===== config.mk =====
export PLATFORM = asap7
export DESIGN_NAME = fv_mem_cntl_flat
export DESIGN_NICKNAME = d
export VERILOG_FILES = /design/src/rtl/fv_mem_cntl_pkg.sv /design/src/rtl/fv_mem_cntl_if.sv /design/src/rtl/fv_mem_cntl.sv /design/src/flat_wrapper.sv
export SDC_FILE = /design/constraint.sdc
export NUM_CORES = 1
export LEC_CHECK = 0
export BUFFER_PORTS_ARGS = -buffer_cell BUFx2_ASAP7_75t_R
export CAP_MARGIN = 30
export CORE_MARGIN = 0.75
export CORE_UTILIZATION = 30
export CORNER = BC
export DETAILED_ROUTE_END_ITERATION = 16
export PLACE_DENSITY_LB_ADDON = 0.2
export SLEW_MARGIN = 20
export SYNTH_ARGS = -nofsm -noshare
export SYNTH_HDL_FRONTEND = slang
export SYNTH_SLANG_ARGS = --single-unit

===== constraint.sdc =====
# times in ps, capacitances in fF
create_clock -name clk -period 220 [get_ports clk]
set_clock_uncertainty 5 [all_clocks]
set_input_delay 0 -clock clk [delete_from_list [all_inputs] [get_ports clk]]
set_output_delay 0 -clock clk [all_outputs]
set_load 1 [all_outputs]

===== src/rtl/fv_mem_cntl_pkg.sv =====
// Shared constants and record types for the feature-vector memory controller
// and the blocks that talk to it.
package fv_mem_cntl_pkg;

  localparam int NUM_EDGE_PE = 4;
  localparam int FV_LINE_W   = 128;
  localparam int FV_DESC_W   = 12;
  localparam int EDGE_TW     = (NUM_EDGE_PE > 1) ? $clog2(NUM_EDGE_PE) : 1;

  // Descriptor as queued in the FV FIFO: [11:4] base line, [3:0] lines minus one.
  typedef struct packed {
    logic [FV_DESC_W-1:0] fv_addr;
    logic [EDGE_TW-1:0]   pe_tag;
    logic                 valid;
  } fv_desc_t;

  typedef struct packed {
    logic                 valid;
    logic [EDGE_TW-1:0]   tag;
    logic                 last;
    logic [FV_LINE_W-1:0] data;
  } pe_out_t;

endpackage


===== src/rtl/fv_mem_cntl_if.sv =====
// FIFO, SRAM and PE-side signals of the FV memory controller in one bundle.
// Handshake: a beat moves on a rising clk edge where pe_valid and pe_ready[pe_tag] are both 1; pe_valid/pe_data/pe_tag/pe_last hold until then.
interface fv_mem_cntl_if
  import fv_mem_cntl_pkg::*;
#(
  parameter int NUM_PE = NUM_EDGE_PE,
  parameter int FV_W   = FV_LINE_W,
  parameter int AW     = 8
) ();

  localparam int TW = (NUM_PE > 1) ? $clog2(NUM_PE) : 1;

  logic                 fifo_empty;
  logic                 fifo_valid;
  logic [FV_DESC_W-1:0] fifo_fv_addr;
  logic [TW-1:0]        fifo_pe_tag;
  logic                 fifo_rinc;

  logic                 sram_cen;
  logic [AW-1:0]        sram_a;
  logic [FV_W-1:0]      sram_d;

  logic [NUM_PE-1:0]    pe_ready;
  logic                 pe_valid;
  logic [FV_W-1:0]      pe_data;
  logic [TW-1:0]        pe_tag;
  logic                 pe_last;

  logic                 busy;

  // Controller side.
  modport master (
    input  fifo_empty, fifo_valid, fifo_fv_addr, fifo_pe_tag, sram_d, pe_ready,
    output fifo_rinc, sram_cen, sram_a, pe_valid, pe_data, pe_tag, pe_last, busy
  );

  // FIFO / SRAM / PE side.
  modport slave (
    output fifo_empty, fifo_valid, fifo_fv_addr, fifo_pe_tag, sram_d, pe_ready,
    input  fifo_rinc, sram_cen, sram_a, pe_valid, pe_data, pe_tag, pe_last, busy
  );

endinterface


===== src/rtl/fv_mem_cntl.sv =====
// Pops FV descriptors, reads their SRAM lines one at a time and streams each
// line to the tagged edge PE with a held valid/ready beat.
module fv_mem_cntl
  import fv_mem_cntl_pkg::*;
#(
  parameter int NUM_PE = NUM_EDGE_PE,
  parameter int FV_W   = FV_LINE_W,
  parameter int AW     = 8
) (
  input  logic          clk,
  input  logic          reset,
  fv_mem_cntl_if.master bus,
  output logic [2:0]    dbg_state_o
);

  localparam int TW = (NUM_PE > 1) ? $clog2(NUM_PE) : 1;

  typedef enum logic [2:0] {
    S_IDLE = 3'd0,
    S_POP  = 3'd1,
    S_CAPT = 3'd2,
    S_RD   = 3'd3,
    S_RSP  = 3'd4,
    S_HOLD = 3'd5
  } state_e;

  state_e          state_q;
  logic [AW-1:0]   base_q;
  logic [3:0]      len_q;
  logic [3:0]      cnt_q;
  logic [TW-1:0]   tag_q;

  logic            fifo_rinc_q;
  logic            sram_cen_q;
  logic [AW-1:0]   sram_a_q;
  logic            pe_valid_q;
  logic [FV_W-1:0] pe_data_q;
  logic [TW-1:0]   pe_tag_q;
  logic            pe_last_q;
  logic            busy_q;

  logic            hs;
  logic [3:0]      cnt_nxt;
  logic [AW-1:0]   desc_base;

  assign hs        = pe_valid_q & bus.pe_ready[tag_q];
  assign cnt_nxt   = cnt_q + 4'd1;
  assign desc_base = AW'(bus.fifo_fv_addr[11:4]);

  // Outputs are registered alongside the state so each one is a plain flop;
  // address arithmetic is AW bits wide so the last line wraps to line 0.
  always_ff @(posedge clk) begin
    if (!reset) begin
      state_q     <= S_IDLE;
      base_q      <= '0;
      len_q       <= '0;
      cnt_q       <= '0;
      tag_q       <= '0;
      fifo_rinc_q <= 1'b0;
      sram_cen_q  <= 1'b0;
      sram_a_q    <= '0;
      pe_valid_q  <= 1'b0;
      pe_data_q   <= '0;
      pe_tag_q    <= '0;
      pe_last_q   <= 1'b0;
      busy_q      <= 1'b0;
    end else begin
      fifo_rinc_q <= 1'b0;
      sram_cen_q  <= 1'b0;
      sram_a_q    <= '0;
      case (state_q)
        S_IDLE: begin
          if (!bus.fifo_empty) begin
            state_q     <= S_POP;
            fifo_rinc_q <= 1'b1;
            busy_q      <= 1'b1;
          end
        end
        S_POP: begin
          state_q <= S_CAPT;
        end
        S_CAPT: begin
          if (bus.fifo_valid) begin
            base_q     <= desc_base;
            len_q      <= bus.fifo_fv_addr[3:0];
            tag_q      <= bus.fifo_pe_tag;
            cnt_q      <= '0;
            sram_cen_q <= 1'b1;
            sram_a_q   <= desc_base;
            state_q    <= S_RD;
          end else begin
            state_q <= S_IDLE;
            busy_q  <= 1'b0;
          end
        end
        S_RD: begin
          state_q <= S_RSP;
        end
        S_RSP: begin
          pe_valid_q <= 1'b1;
          pe_data_q  <= bus.sram_d;
          pe_tag_q   <= tag_q;
          pe_last_q  <= (cnt_q == len_q);
          state_q    <= S_HOLD;
        end
        S_HOLD: begin
          if (hs) begin
            pe_valid_q <= 1'b0;
            if (pe_last_q) begin
              state_q <= S_IDLE;
              busy_q  <= 1'b0;
            end else begin
              cnt_q      <= cnt_nxt;
              sram_cen_q <= 1'b1;
              sram_a_q   <= base_q + AW'(cnt_nxt);
              state_q    <= S_RD;
            end
          end
        end
        default: begin
          state_q <= S_IDLE;
          busy_q  <= 1'b0;
        end
      endcase
    end
  end

  assign bus.fifo_rinc = fifo_rinc_q;
  assign bus.sram_cen  = sram_cen_q;
  assign bus.sram_a    = sram_a_q;
  assign bus.pe_valid  = pe_valid_q;
  assign bus.pe_data   = pe_data_q;
  assign bus.pe_tag    = pe_tag_q;
  assign bus.pe_last   = pe_last_q;
  assign bus.busy      = busy_q;
  assign dbg_state_o   = state_q;

  // A stalled beat never changes, and SRAM reads never overlap.
  a_hold_stable: assert property (@(posedge clk) disable iff (!reset)
    (pe_valid_q && !hs) |=> (pe_valid_q && $stable(pe_data_q)));
  a_one_read: assert property (@(posedge clk) disable iff (!reset)
    sram_cen_q |=> !sram_cen_q);

endmodule


===== src/flat_wrapper.sv =====
// flat-port wrapper written by rule: the top's interface ports become plain ports
module fv_mem_cntl_flat import fv_mem_cntl_pkg::*;
#(
  parameter int NUM_PE = NUM_EDGE_PE,
  parameter int FV_W   = FV_LINE_W,
  parameter int AW     = 8
)
  (clk, reset, dbg_state_o, bus_fifo_empty, bus_fifo_valid, bus_fifo_fv_addr, bus_fifo_pe_tag, bus_sram_d, bus_pe_ready, bus_fifo_rinc, bus_sram_cen, bus_sram_a, bus_pe_valid, bus_pe_data, bus_pe_tag, bus_pe_last, bus_busy);
  fv_mem_cntl_if #(.NUM_PE(NUM_PE), .FV_W(FV_W), .AW(AW)) bus_i ();
  input  logic clk;
  input  logic reset;
  output logic [2:0] dbg_state_o;
  input wire logic [$bits(bus_i.fifo_empty)-1:0] bus_fifo_empty;
  input wire logic [$bits(bus_i.fifo_valid)-1:0] bus_fifo_valid;
  input wire logic [$bits(bus_i.fifo_fv_addr)-1:0] bus_fifo_fv_addr;
  input wire logic [$bits(bus_i.fifo_pe_tag)-1:0] bus_fifo_pe_tag;
  input wire logic [$bits(bus_i.sram_d)-1:0] bus_sram_d;
  input wire logic [$bits(bus_i.pe_ready)-1:0] bus_pe_ready;
  output wire logic [$bits(bus_i.fifo_rinc)-1:0] bus_fifo_rinc;
  output wire logic [$bits(bus_i.sram_cen)-1:0] bus_sram_cen;
  output wire logic [$bits(bus_i.sram_a)-1:0] bus_sram_a;
  output wire logic [$bits(bus_i.pe_valid)-1:0] bus_pe_valid;
  output wire logic [$bits(bus_i.pe_data)-1:0] bus_pe_data;
  output wire logic [$bits(bus_i.pe_tag)-1:0] bus_pe_tag;
  output wire logic [$bits(bus_i.pe_last)-1:0] bus_pe_last;
  output wire logic [$bits(bus_i.busy)-1:0] bus_busy;
  assign bus_i.fifo_empty = bus_fifo_empty;
  assign bus_i.fifo_valid = bus_fifo_valid;
  assign bus_i.fifo_fv_addr = bus_fifo_fv_addr;
  assign bus_i.fifo_pe_tag = bus_fifo_pe_tag;
  assign bus_i.sram_d = bus_sram_d;
  assign bus_i.pe_ready = bus_pe_ready;
  assign bus_fifo_rinc = bus_i.fifo_rinc;
  assign bus_sram_cen = bus_i.sram_cen;
  assign bus_sram_a = bus_i.sram_a;
  assign bus_pe_valid = bus_i.pe_valid;
  assign bus_pe_data = bus_i.pe_data;
  assign bus_pe_tag = bus_i.pe_tag;
  assign bus_pe_last = bus_i.pe_last;
  assign bus_busy = bus_i.busy;
  fv_mem_cntl #(.NUM_PE(NUM_PE), .FV_W(FV_W), .AW(AW)) u_core (.clk(clk), .reset(reset), .bus(bus_i), .dbg_state_o(dbg_state_o));
endmodule

# ---- Word-level counts from Yosys, hierarchy flattened
# Index checks and enable logic that the tools add are counted.
dict set report word_totals {
  reg_bits 164
  wordCells 67
  latchBits 0
  memories 0
  output_inout_bits 146
  mem_bits_rw 0
  rom_bits 0
  inputBits 150
}
dict set report op_classes {
  eq_ne 12
  reduce_logical 10
  n_shift 0
  div 0
  multipliers 0
  order_cmp 1
  n_bitwise 2
  n_addsub 2
  n_mux 27
}
# operator count
set ops {}
lappend ops {{two-way mux 8 bit} 3}
lappend ops {{case mux 3 bit (6 select lines)} 1}
lappend ops {{case mux 8 bit (2 select lines)} 1}
lappend ops {{two-way mux 4 bit} 3}
lappend ops {{two-way mux 1 bit} 10}
lappend ops {{adder 8 x 4 -> 8 bit} 1}
lappend ops {{inequality test 2 bit, second input constant} 4}
lappend ops {{case mux 4 bit (2 select lines)} 1}
lappend ops {{AND reduction 2 bit} 4}
lappend ops {{equality test 3 x 2 -> 1 bit, second input constant} 2}
lappend ops {{equality test 3 bit, second input constant} 2}
lappend ops {{two-way mux 3 bit} 2}
lappend ops {{AND reduction 5 bit} 1}
lappend ops {{adder 4 x 1 -> 4 bit, second input constant} 1}
lappend ops {{equality test 4 bit} 1}
lappend ops {{two-way mux 2 bit} 2}
lappend ops {{inequality test 2 x 1 -> 1 bit, second input constant} 2}
lappend ops {{case mux 1 bit (2 select lines)} 2}
lappend ops {{case mux 1 bit (4 select lines)} 1}
lappend ops {{AND reduction 4 bit} 1}
lappend ops {{nonzero test 2 bit} 2}
lappend ops {{equality test 3 x 1 -> 1 bit, second input constant} 1}
lappend ops {{logical NOT 3 bit} 1}
lappend ops {{< comparator 2 x 3 -> 1 bit, second input constant} 1}
lappend ops {{other kinds (4)} 4}

# ---- Logic depth before layout (Yosys ltp)
# Gate-level depths: netlist (run 1).
dict set report depth {
  ltp_word 5
  ltp_mapped 8
  ltp_nobuf 7
}

# ---- Worst setup path before layout (run 1)
# OpenSTA, ideal clock, no wires.
dict set report synth_timing {
  kind {register -> register}
  startpoint {register u_core.cnt_q[0]}
  endpoint {register u_core.sram_a_q[6], in the netlist u_core.bus.sram_a[6]}
  setup_time_ps 8.8
  required_ps 206.2
  setup_slack_ps 7.1
  stages_incl_launch_ff 8
  period_less_slack_ps 212.9
  n_path_buf 1
  arrival_time_ps 199.1
  path_cell_list {DFFHQNx1 > BUFx6f > XOR2x2 > FAx1 > MAJx2 > MAJx2 > OA211x2 > OR3x2}
}
dict set report synth_via {
  elab_chain_len 5
}
# element line
set synth_rtl {}
lappend synth_rtl {{from (decl)} fv_mem_cntl.sv:30} ;# logic [3:0] cnt_q;
lappend synth_rtl {{from (signal assigned)} fv_mem_cntl.sv:113} ;# cnt_q <= cnt_nxt;
lappend synth_rtl {{adder 4 x 1 -> 4 bit} fv_mem_cntl.sv:47} ;# assign cnt_nxt = cnt_q + 4'd1;
lappend synth_rtl {{adder 8 x 4 -> 8 bit} fv_mem_cntl.sv:115} ;# sram_a_q <= base_q + AW'(cnt_nxt);
lappend synth_rtl {{two-way mux 8 bit} fv_mem_cntl.sv:109} ;# if (pe_last_q) begin
lappend synth_rtl {{two-way mux 8 bit} fv_mem_cntl.sv:107} ;# if (hs) begin
lappend synth_rtl {{case mux 8 bit (2 select lines)} fv_mem_cntl.sv:71} ;# case (state_q)
lappend synth_rtl {{to (signal assigned)} fv_mem_cntl.sv:89} ;# sram_a_q <= desc_base;
lappend synth_rtl {{to (signal assigned)} fv_mem_cntl.sv:115}
lappend synth_rtl {{to (decl)} fv_mem_cntl.sv:35} ;# logic [AW-1:0] sram_a_q;
# No other way between the ends.
# A chain may end at the register's enable or synchronous reset.

# ---- Worst setup path in the final report (run 1)
dict set report layout_timing {
  startpoint {register u_core.cnt_q[1]}
  endpoint {register u_core.sram_a_q[3], in the netlist u_core.bus.sram_a[3]}
}
# Same word-level chain as after synthesis.

==> results of run 1 <==
-- layout make-up --
class,count,area (sq um)
fill,1640,166.9
sequential,164,47.87
timing repair buffer,856,63.88
multi-input combinational,399,41.77
inverter,161,7.100
tap,136,3.966
clock inverter,8,1.239
clock buffer,24,5.409
-- power groups by stage --
stage | registers [mW] | clock network, mW | logic (mW)
after floorplan | 1.96 | 0 | 1.56
after global placement | 1.98 | 0 | 2.16
after detailed placement | 1.98 | 0 | 2.15
after CTS | 1.94 | 1.24 | 2.33
after global routing | 1.95 | 1.28 | 2.66
final | 1.94 | 1.22 | 2.53
-- final timing paths --
path              slack (ps)                                 end
setup / recovery           7     u_core.bus.sram_a[3]$_SDFF_PN0_
hold / removal           0.9  u_core.bus.pe_data[4]$_SDFFE_PN0P_
setup reg to reg           7     u_core.bus.sram_a[3]$_SDFF_PN0_
hold reg to reg           45     u_core.bus.sram_a[5]$_SDFF_PN0_
-- cell usage after synthesis, drive strengths merged --
master / n / area, sq um
OA211: 150 / 17.50
AND4: 2 / 0.2041
FA: 1 / 0.2041
AOI21: 4 / 0.4666
AND3: 11 / 0.9623
OAI21: 2 / 0.2333
DFFHQN: 164 / 47.82
AND5: 3 / 0.3499
OA21: 8 / 0.8165
OR3: 137 / 12.01
NAND2: 18 / 1.575
AOI211: 2 / 0.3499
MAJ: 3 / 0.3937
AO32: 2 / 0.2333
NOR3: 3 / 0.6124
OAI22: 1 / 0.1458
OR2: 9 / 0.7873
XNOR2: 9 / 1.443
NOR2: 5 / 0.4374
BUF: 72 / 5.540
AO21: 8 / 0.6998
AO22: 4 / 0.5249
INV: 161 / 7.100
AND2: 10 / 0.8748
XOR2: 2 / 0.3208
OR4: 5 / 0.5103
-- per-layer routing --
metal | vias up | global-route usage | part of all wire | wire length [microns]
M7 | - | 0 | 0 | 0
M6 | 0 | 0 | 0 | 0
M4 | 163 | 0.04078 | 0.14 | 413
M2 | 5465 | 0.1905 | 0.37 | 1128
M3 | 751 | 0.1514 | 0.45 | 1366
M5 | 2 | 0.02413 | 0.037 | 112
M1 | 4288 | - | - | -
-- state kept, by name, summed over array words and instances (netlist names) --
| signal | cells |
|---|---|
| u_core.bus.pe_data | 128 |
| u_core.base_q | 8 |
| u_core.bus.sram_a | 8 |
| u_core.cnt_q | 4 |
| u_core.len_q | 4 |
| u_core.dbg_state_o | 3 |
| u_core.bus.pe_tag | 2 |
| u_core.tag_q | 2 |
| u_core.bus.busy | 1 |
| u_core.bus.fifo_rinc | 1 |
| u_core.bus.pe_last | 1 |
| u_core.bus.pe_valid | 1 |
| u_core.bus.sram_cen | 1 |
-- critical path: cells and delay by family, from the launching register on --
family                    cells  cell delay [ps]
xor gates and xnor gates      3               83
DFF                           1               40
buffers and inverters         2               37
and+or+nand+nor               2               27
AOI/OAI and AO/OA             1               10
-- timing repair --
action,CTS,global route
cloned,0,0
hold buffers,244,292
setup endpoints to repair,86,106
setup buffers,0,3
pin swaps,0,3
resized for setup,1,3
hold endpoints to repair,159,149
-- layout by cell type, fill, tap and decap left out, drive strengths merged --
cell type / count
MAJ: 3
OA211: 150
OAI22: 1
NAND2: 18
AO21: 8
NOR2: 5
XNOR2: 9
AOI211: 2
OAI21: 2
OR3: 137
AO32: 2
OR2: 9
XOR2: 2
AO22: 4
AND2: 10
AOI21: 4
CKINVDC: 2
AND4: 2
BUF: 880
OA21: 8
AND3: 11
FA: 1
NOR3: 3
INV: 167
DFFHQN: 164
OR4: 5
AND5: 3
-- cells by family after synthesis --
group / Yosys count
DFF: 164
adders and majority gates: 4
and+or+nand+nor: 203
buffers and inverters: 233
xor gates and xnor gates: 11
AOI/OAI and AO/OA: 181
-- through the flow --
| stage | hold slack, ps | total power [mW] | cells | setup slack [ps] | TNS, ps |
|---|---|---|---|---|---|
| final | 0.8829 | 5.694 | 1748 | 7.226 | 0 |
| after CTS | -37.42 | 5.504 | 1453 | 0.6156 | 0 |
| after floorplan | 0.1966 | 3.512 | 796 | 7.092 | 0 |
| after global placement | 13.86 | 4.134 | 1177 | -9.419 | -682.2 |
| after global routing | -3.318 | 5.888 | 1748 | 0.5156 | 0 |
| after detailed placement | 13.56 | 4.127 | 1177 | -9.327 | -652.8 |
==> impl_metrics.env, run 1 <==
export IMPL_pwr_share_comb=0.445
export IMPL_cts_root_buf="BUFx4"
export IMPL_drc=0
export IMPL_slowest_delay_ps=40
export IMPL_drt_pass1_iter_count=4
export IMPL_grt_max_degree=100
export IMPL_period_needed_ps=212.8
export IMPL_routabilityCongestion=0.5470
export IMPL_cts_tree="built"
export IMPL_syn_avg_cell_area_sq_um=0.1283
export IMPL_status="finished clean"
export IMPL_p_leak_nw=118.7
export IMPL_track_usage=0.08260
export IMPL_synth_area_sq_um=102.1
export IMPL_routed_wl_microns=3021
export IMPL_rows=68
export IMPL_arrival_ps=264
export IMPL_vias=10670
export IMPL_worstRegToRegCells=8
export IMPL_drive_gt1_frac=0.6749
export IMPL_fin_util=0.5065
export IMPL_cp_start_kind="flop"
export IMPL_yosys_warnings=1
export IMPL_cts_max_level=4
export IMPL_initial_utilization=0.3021
export IMPL_tightest_slew_ps=130.1
export IMPL_yosysSeqAreaShare=0.4683
export IMPL_seqPwrFrac=0.341
export IMPL_crit_path_end_kind="flop"
export IMPL_pwr_density_cell_mw_per_mm2=33250
export IMPL_r2r_start="u_core.cnt_q[1]$_SDFFE_PN0P_"
export IMPL_cts_reportedPaths_clkPinSlew_ps=15
export IMPL_design_die_area_sq_um=398.0
export IMPL_cts_made_buffers=17
export IMPL_post_dp_cell_area_sq_um=125.1
export IMPL_wl_per_cell_microns=1.728
export IMPL_cp_required_ps=271
export IMPL_clk_path_buf_depth=2
export IMPL_critPathMaxFanout=7
export IMPL_fmax_mhz=4700
export IMPL_synth_xor_area_frac=0.01728
export IMPL_intPower_mw=3.856
export IMPL_clk_latency_ps=64
export IMPL_hp_start="bus_sram_d[4]"
export IMPL_netlist_cell_type_count=33
export IMPL_slowest_stage="DFFHQNx1"
export IMPL_finalCritPeriodShare=0.9672
export IMPL_die_w_microns=19.95
export IMPL_synth_fp_nets=947
export IMPL_synthAdderAreaFrac=0.005854
export IMPL_yosys_area_share_simple=0.1795
export IMPL_fin_nets=1750
export IMPL_die_h_microns=19.95
export IMPL_hold_viol=0
export IMPL_synth_ff_latch_count=164
export IMPL_min_delay_path_depth=6
export IMPL_syn_inst=796
export IMPL_synth_comb_area_leader="compound AO/OA/AOI/OAI gates"
export IMPL_detail_route_antenna_nets=0
export IMPL_n_antenna_cell=0
export IMPL_dp_hpwl_microns=1783
export IMPL_io_pins=296
export IMPL_io_buffers=295
export IMPL_slew_headroom=0.5933
export IMPL_core_area_sq_um=338.1
export IMPL_p_switching_mw=1.838
export IMPL_setup_viol=0
export IMPL_cts_sinks=164
export IMPL_p_sw_frac=0.3227
export IMPL_rsz0062_at_grt="no"
export IMPL_grt_overflow_total=0
export IMPL_critical_path_most_common_cell="XNOR2x2"
export IMPL_path_class="flop to flop"
export IMPL_startpoint="u_core.cnt_q[1]$_SDFFE_PN0P_"
export IMPL_synth_compound_area_frac=0.2053
export IMPL_layout_area_overhead_vs_synth_pct=67.68
export IMPL_drv_cap=0
export IMPL_grt_pass1_vias=8657
export IMPL_grt_pass1_wl_microns=4183
export IMPL_peakVddDrop_uv=14390
export IMPL_drt_iter0_markers=233
export IMPL_stdcell_area_sq_um=171.2
export IMPL_slew_viol_final=0
export IMPL_pwr_share_clk=0.214
export IMPL_viasPerCell=6.104
export IMPL_hold_class="primary input to flop"
export IMPL_crit_chain="BUFx3 > NOR3x2 > XNOR2x2 > XNOR2x2 > XNOR2x2 > OAI22x1 > BUFx2 > AND2x2"
Note: power is estimated with default switching activity, not from simulation.
==> inputs of run 2 (changes only) <==
--- a/config.mk
+++ b/config.mk
@@ -7,6 +7,8 @@
 export LEC_CHECK = 0
 export BUFFER_PORTS_ARGS = -buffer_cell BUFx2_ASAP7_75t_R
 export CAP_MARGIN = 30
+export CELL_PAD_IN_SITES_DETAIL_PLACEMENT = 0
+export CELL_PAD_IN_SITES_GLOBAL_PLACEMENT = 2
 export CORE_MARGIN = 0.75
 export CORE_UTILIZATION = 30
 export CORNER = BC
==> run 2 against run 1 <==
- the flow now finishes with violations (negative hold slack, negative setup slack)
- sequential power about the same
- hold slack got worse by 34 ps
- clock-buffer cell count increased by 2
- first-iteration DRC count decreased by 6.9%
- sequential share of layout area about the same
- total power increased by 5.0%
- critical endpoint is now u_core.bus.pe_data[24]$_SDFFE_PN0P_
==> impl_metrics.env, run 2 (synthesis gave the netlist of run 1 again) <==
export IMPL_cts_max_level=4
export IMPL_violations="negative hold slack, negative setup slack"
export IMPL_fin_nets=1751
export IMPL_groute_layer_m2_usage=0.1950
export IMPL_arrival_ps=282
export IMPL_period_needed_ps=228.9
export IMPL_place_inst=1181
export IMPL_drive_gt1_frac=0.6758
export IMPL_n_antenna_cell=0
export IMPL_rows=68
export IMPL_reg2reg_to="u_core.bus.pe_data[24]$_SDFFE_PN0P_"
export IMPL_pwr_density_cell_mw_per_mm2=34950
export IMPL_io_buffers=295
export IMPL_cts_reportedPaths_clkPinSlew_ps=12
export IMPL_critPathMaxFanout=74
export IMPL_power_mw=5.977
export IMPL_dp_hpwl_microns=1868
export IMPL_cp_start_kind="flop"
export IMPL_drt_pass1_iter_count=4
export IMPL_cts_tree="built"
export IMPL_postLayoutSetupSlackWorst_ps=-8.870
export IMPL_r2r_start="u_core.dbg_state_o[2]$_SDFFE_PN0P_"
export IMPL_multiInputGateArea_sq_um=41.79
export IMPL_finalCritPeriodShare=1.040
export IMPL_layout_area_overhead_vs_synth_pct=67.45
export IMPL_clk_path_buf_depth=2
export IMPL_routabilityCongestion=0.5383
export IMPL_hold_viol=23
export IMPL_die_h_microns=19.95
export IMPL_instances_no_fill=1749
export IMPL_grt_overflow_total=0
export IMPL_m3_usage=0.1464
export IMPL_busiest_layer="M2"
export IMPL_reg2reg_slack_ps=-9
export IMPL_tightest_slew_ps=111.3
export IMPL_slowest_stage="DFFHQNx3"
export IMPL_track_usage=0.08444
export IMPL_largest_register_ff_count=128
export IMPL_layout_commonest_cell="BUFx2"
export IMPL_io_pins=296
export IMPL_hp_start="bus_sram_d[55]"
export IMPL_vias=10520
export IMPL_hold_class="primary input to flop"
export IMPL_status="complete, but fails checks"
export IMPL_seq_area_sq_um=47.85
export IMPL_detail_route_antenna_nets=0
export IMPL_slew_viol_final=0
export IMPL_grt_pass1_wl_microns=4215
export IMPL_m4_usage=0.04735
export IMPL_cts_made_buffers=17
export IMPL_slew_headroom=0.6521
export IMPL_wl_m3_microns=1346
export IMPL_min_to="u_core.bus.pe_data[55]$_SDFFE_PN0P_"
export IMPL_p_leak_nw=119.9
export IMPL_crit_chain="BUFx3 > BUFx8 > OR3x1 > BUFx2 > OA211x2 > BUFx2"
export IMPL_setup_viol=20
export IMPL_hold_ws_ps=-32.92
export IMPL_grt_max_degree=75
export IMPL_cp_required_ps=273
export IMPL_core_area_sq_um=338.1
export IMPL_cts_root_buf="BUFx4"
export IMPL_die_w_microns=19.95
export IMPL_critical_path_most_common_cell="BUFx2"
export IMPL_design_die_area_sq_um=398.0
export IMPL_grt_pass1_vias=8304
export IMPL_dr_wl_m4_microns=365
export IMPL_path_class="flop to flop"
export IMPL_stdcell_area_sq_um=171.0
export IMPL_finalSetupTns_ps=-104.4
export IMPL_final_cell_mix="BUFx2, DFFHQNx1, INVx1, OA211x2, OR3x1"
export IMPL_post_dp_cell_area_sq_um=125.3
export IMPL_startpoint="u_core.dbg_state_o[2]$_SDFFE_PN0P_"
export IMPL_initial_utilization=0.3021
export IMPL_drt_iter0_markers=217
export IMPL_fillCellCount=1888
export IMPL_peakVddDrop_uv=11230
export IMPL_drc=0
export IMPL_clk_latency_ps=64
export IMPL_viasPerCell=6.016
export IMPL_wl_per_cell_microns=1.747
export IMPL_drv_cap=0
export IMPL_routed_wl_microns=3055
export IMPL_cts_sinks=164
export IMPL_wl_m2_microns=1208
export IMPL_slowest_delay_ps=50
export IMPL_worstRegToRegCells=6
export IMPL_crit_path_end_kind="flop"
export IMPL_min_delay_path_depth=3
export IMPL_fmax_mhz=4369
-- run 2: cell types whose count changed in the layout (fill, tap and decap cells not counted), moves of 2 or more --
cell          delta
INVx3            +2
BUFx12           -2
BUFx6f           +4
CKINVDCx5p33     -2
INVx6            -3
-- run 2: layout make-up --
cell class / count / area share
Clock buffer: 26 / 0.03513
Tap cell: 136 / 0.02319
Sequential cell: 164 / 0.2798
Timing Repair Buffer: 857 / 0.3730
Inverter: 161 / 0.04161
Multi-Input combinational cell: 399 / 0.2444
Clock inverter: 6 / 0.002899
-- run 2: worst max-delay path by stage --
stage                                          endpoint  slack [ps]  cells after the start
global placement        u_core.bus.sram_a[7]$_SDFF_PN0_           9                      7
detailed placement      u_core.bus.sram_a[5]$_SDFF_PN0_           7                      7
floorplan               u_core.bus.sram_a[6]$_SDFF_PN0_           7                      7
finish              u_core.bus.pe_data[24]$_SDFFE_PN0P_          -9                      6
CTS                     u_core.bus.sram_a[4]$_SDFF_PN0_           4                      7
global route        u_core.bus.pe_data[28]$_SDFFE_PN0P_          -8                      6
-- run 2: critical path, delay by kind of cell, from the launching register on --
family                 cells  cell delay (ps)
AOI/OAI and AO/OA          1               24
buffers and inverters      4               77
DFF                        1               50
and+or+nand+nor            1               36
-- run 2: metal layers --
layer,vias up,share of wire
M1,4290,-
M2,5501,0.40
M3,578,0.44
M4,153,0.12
M5,0,0.044
M6,0,0
M7,-,0
-- run 2: power by group --
| part | leakage [nW] | total (mW) | internal, mW | switching (mW) |
|---|---|---|---|---|
| clock network | 6.21 | 1.26 | 0.794 | 0.465 |
| logic | 86.7 | 2.79 | 1.50 | 1.29 |
| registers | 27.0 | 1.93 | 1.81 | 0.123 |
-- run 2: timing repair --
action | CTS | global route
setup endpoints to repair | 0 | 40
hold buffers | 243 | 292
hold endpoints to repair | 160 | 99
setup buffers | 0 | 1
gates resized for setup | 0 | 3
-- run 2: stage by stage --
| stage | util | setup WS (ps) |
|---|---|---|
| after floorplan | - | 7.092 |
| after detailed placement | 0.3708 | 6.989 |
| after CTS | 0.4424 | 4.233 |
| after global routing | 0.5058 | -8.175 |
| final | 0.5058 | -8.870 |
| after global placement | 0.3708 | 8.912 |
==> inputs of run 3 (changes only) <==
--- a/config.mk
+++ b/config.mk
@@ -10,8 +10,9 @@
 export CELL_PAD_IN_SITES_DETAIL_PLACEMENT = 0
 export CELL_PAD_IN_SITES_GLOBAL_PLACEMENT = 2
 export CORE_MARGIN = 0.75
-export CORE_UTILIZATION = 30
+export CORE_UTILIZATION = 32
 export CORNER = BC
+export CTS_BUF_LIST = BUFx2_ASAP7_75t_R
 export DETAILED_ROUTE_END_ITERATION = 16
 export PLACE_DENSITY_LB_ADDON = 0.2
 export SLEW_MARGIN = 20
==> run 3 against run 2 <==
- cell count decreased by 0.23%
- wire length is the same
- die area fell by 5.8%
- the flow finishes with violations (negative hold slack)
- sequential power is essentially flat
==> impl_metrics.env, run 3 (synthesis gave the netlist of run 1 again) <==
export IMPL_final_cell_mix="BUFx2, DFFHQNx1, INVx1, OA211x2, OR3x1"
export IMPL_path_class="flop to flop"
export IMPL_finalSetupTns_ps=0
export IMPL_cp_start_kind="flop"
export IMPL_initial_utilization=0.3265
export IMPL_fmax_mhz=4703
export IMPL_postLayoutSetupSlackWorst_ps=7.356
export IMPL_period_needed_ps=212.6
export IMPL_die_h_microns=19.36
export IMPL_drv_cap=0
export IMPL_pwr_share_comb=0.527
export IMPL_p_leak_nw=115.7
export IMPL_rsz0062_at_grt="no"
export IMPL_p_switching_mw=1.826
export IMPL_dp_hpwl_microns=1864
export IMPL_drt_pass1_iter_count=5
export IMPL_routabilityCongestion=0.5602
export IMPL_routed_wl_microns=3055
export IMPL_critPathMaxFanout=8
export IMPL_hold_viol=21
export IMPL_wl_m3_microns=1392
export IMPL_crit_path_end_kind="flop"
export IMPL_clk_latency_ps=63
export IMPL_setup_viol=0
export IMPL_violations="negative hold slack"
export IMPL_pwr_share_clk=0.107
export IMPL_core_area_sq_um=312.7
export IMPL_fin_nets=1754
export IMPL_peakVddDrop_uv=16610
export IMPL_intPower_mw=3.433
export IMPL_die_w_microns=19.36
export IMPL_io_pins=296
export IMPL_n_antenna_cell=0
export IMPL_layout_area_overhead_vs_synth_pct=63.31
export IMPL_finalCritPeriodShare=0.9666
export IMPL_cp_required_ps=270
export IMPL_cts_root_buf="BUFx2"
export IMPL_grt_max_degree=76
export IMPL_cts_sinks=164
export IMPL_wl_per_cell_microns=1.751
export IMPL_grt_overflow_total=0
export IMPL_slew_viol_final=0
export IMPL_layout_commonest_cell="BUFx2"
export IMPL_slew_headroom=0.7215
export IMPL_p_sw_frac=0.3472
export IMPL_power_mw=5.259
export IMPL_tightest_slew_ps=89.13
export IMPL_io_buffers=295
export IMPL_detail_route_antenna_nets=0
export IMPL_hold_class="primary input to flop"
export IMPL_cts_tree="built"
export IMPL_cts_reportedPaths_clkPinSlew_ps=32
export IMPL_rows=65
export IMPL_pwr_density_cell_mw_per_mm2=31530
export IMPL_arrival_ps=263
export IMPL_grt_pass1_wl_microns=4287
export IMPL_vias=10600
export IMPL_hold_ws_ps=-31.58
export IMPL_clk_path_buf_depth=2
export IMPL_seqPwrFrac=0.366
export IMPL_drt_iter0_markers=270
export IMPL_dr_wl_m4_microns=354
export IMPL_status="complete, but fails checks"
export IMPL_largest_register_ff_count=128
export IMPL_drive_gt1_frac=0.6755
export IMPL_cts_max_level=4
export IMPL_drc=0
export IMPL_wl_m2_microns=1173
export IMPL_viasPerCell=6.077
export IMPL_design_die_area_sq_um=374.9
export IMPL_cts_made_buffers=17
export IMPL_track_usage=0.09058
export IMPL_place_ws_ps=3.997
export IMPL_grt_pass1_vias=8513
run 3: area by class of cell:
type	count	area, sq um
clock inverters	11	0.7873
fillers	1781	146.0
flip-flops and latches	164	47.85
clock buffers	20	1.458
inverters	161	7.100
repair buffers	860	64.01
well taps	130	3.791
multi-input cells	399	41.77
run 3: final timing paths:
check	start	endpoint	slack, ps	cells past startpoint
worst min register to register	u_core.base_q[5]$_SDFFE_PN0P_	u_core.bus.sram_a[5]$_SDFF_PN0_	46	2
worst max-delay path	u_core.dbg_state_o[1]$_SDFFE_PN0P_	u_core.bus.sram_a[6]$_SDFF_PN0_	7	7
worst min-delay path	bus_sram_d[20]	u_core.bus.pe_data[20]$_SDFFE_PN0P_	-32	3
worst max register to register	u_core.dbg_state_o[1]$_SDFFE_PN0P_	u_core.bus.sram_a[6]$_SDFF_PN0_	7	7
run 3: layer usage:
metal,track usage,vias up,part of all wire
M7,0,-,0
M2,0.2096,5528,0.38
M5,0.03351,0,0.045
M1,-,4295,-
M4,0.04836,169,0.12
M6,0,0,0
M3,0.1569,612,0.46
run 3: worst max-delay path: stages (launching register included):
cell and delay (ps):
DFFHQNx1 46, BUFx3 18, INVx4 6, OR4x1 31
OR4x1 47, OR3x1 28, NOR3x1 10, OR3x2 13
run 3: what timing repair did:
action                                  CTS  global route
hold buffers                            242           292
setup buffers                             0             8
resized for setup                         0             6
endpoints found under the setup margin    0            75
hold endpoints to repair                163            98
run 3: power by group through the flow:
stage	Clock, mW	Combinational, mW	Sequential (mW)
5_1_grt	0.607	2.91	1.94
4_1_cts	0.572	2.39	1.93
6_report	0.561	2.77	1.93
2_1_floorplan	0	1.56	1.96
3_5_place_dp	0	2.14	1.98
3_3_place_gp	0	2.14	1.98
run 3: stage by stage:
stage	std cells	instance area [sq um]	util
finish	1745	166.8	0.5332
global route	1745	166.8	0.5332
CTS	1445	144.6	0.4624
detailed placement	1172	124.7	0.3988
global placement	1172	124.7	0.3988
floorplan	796	102.1	-
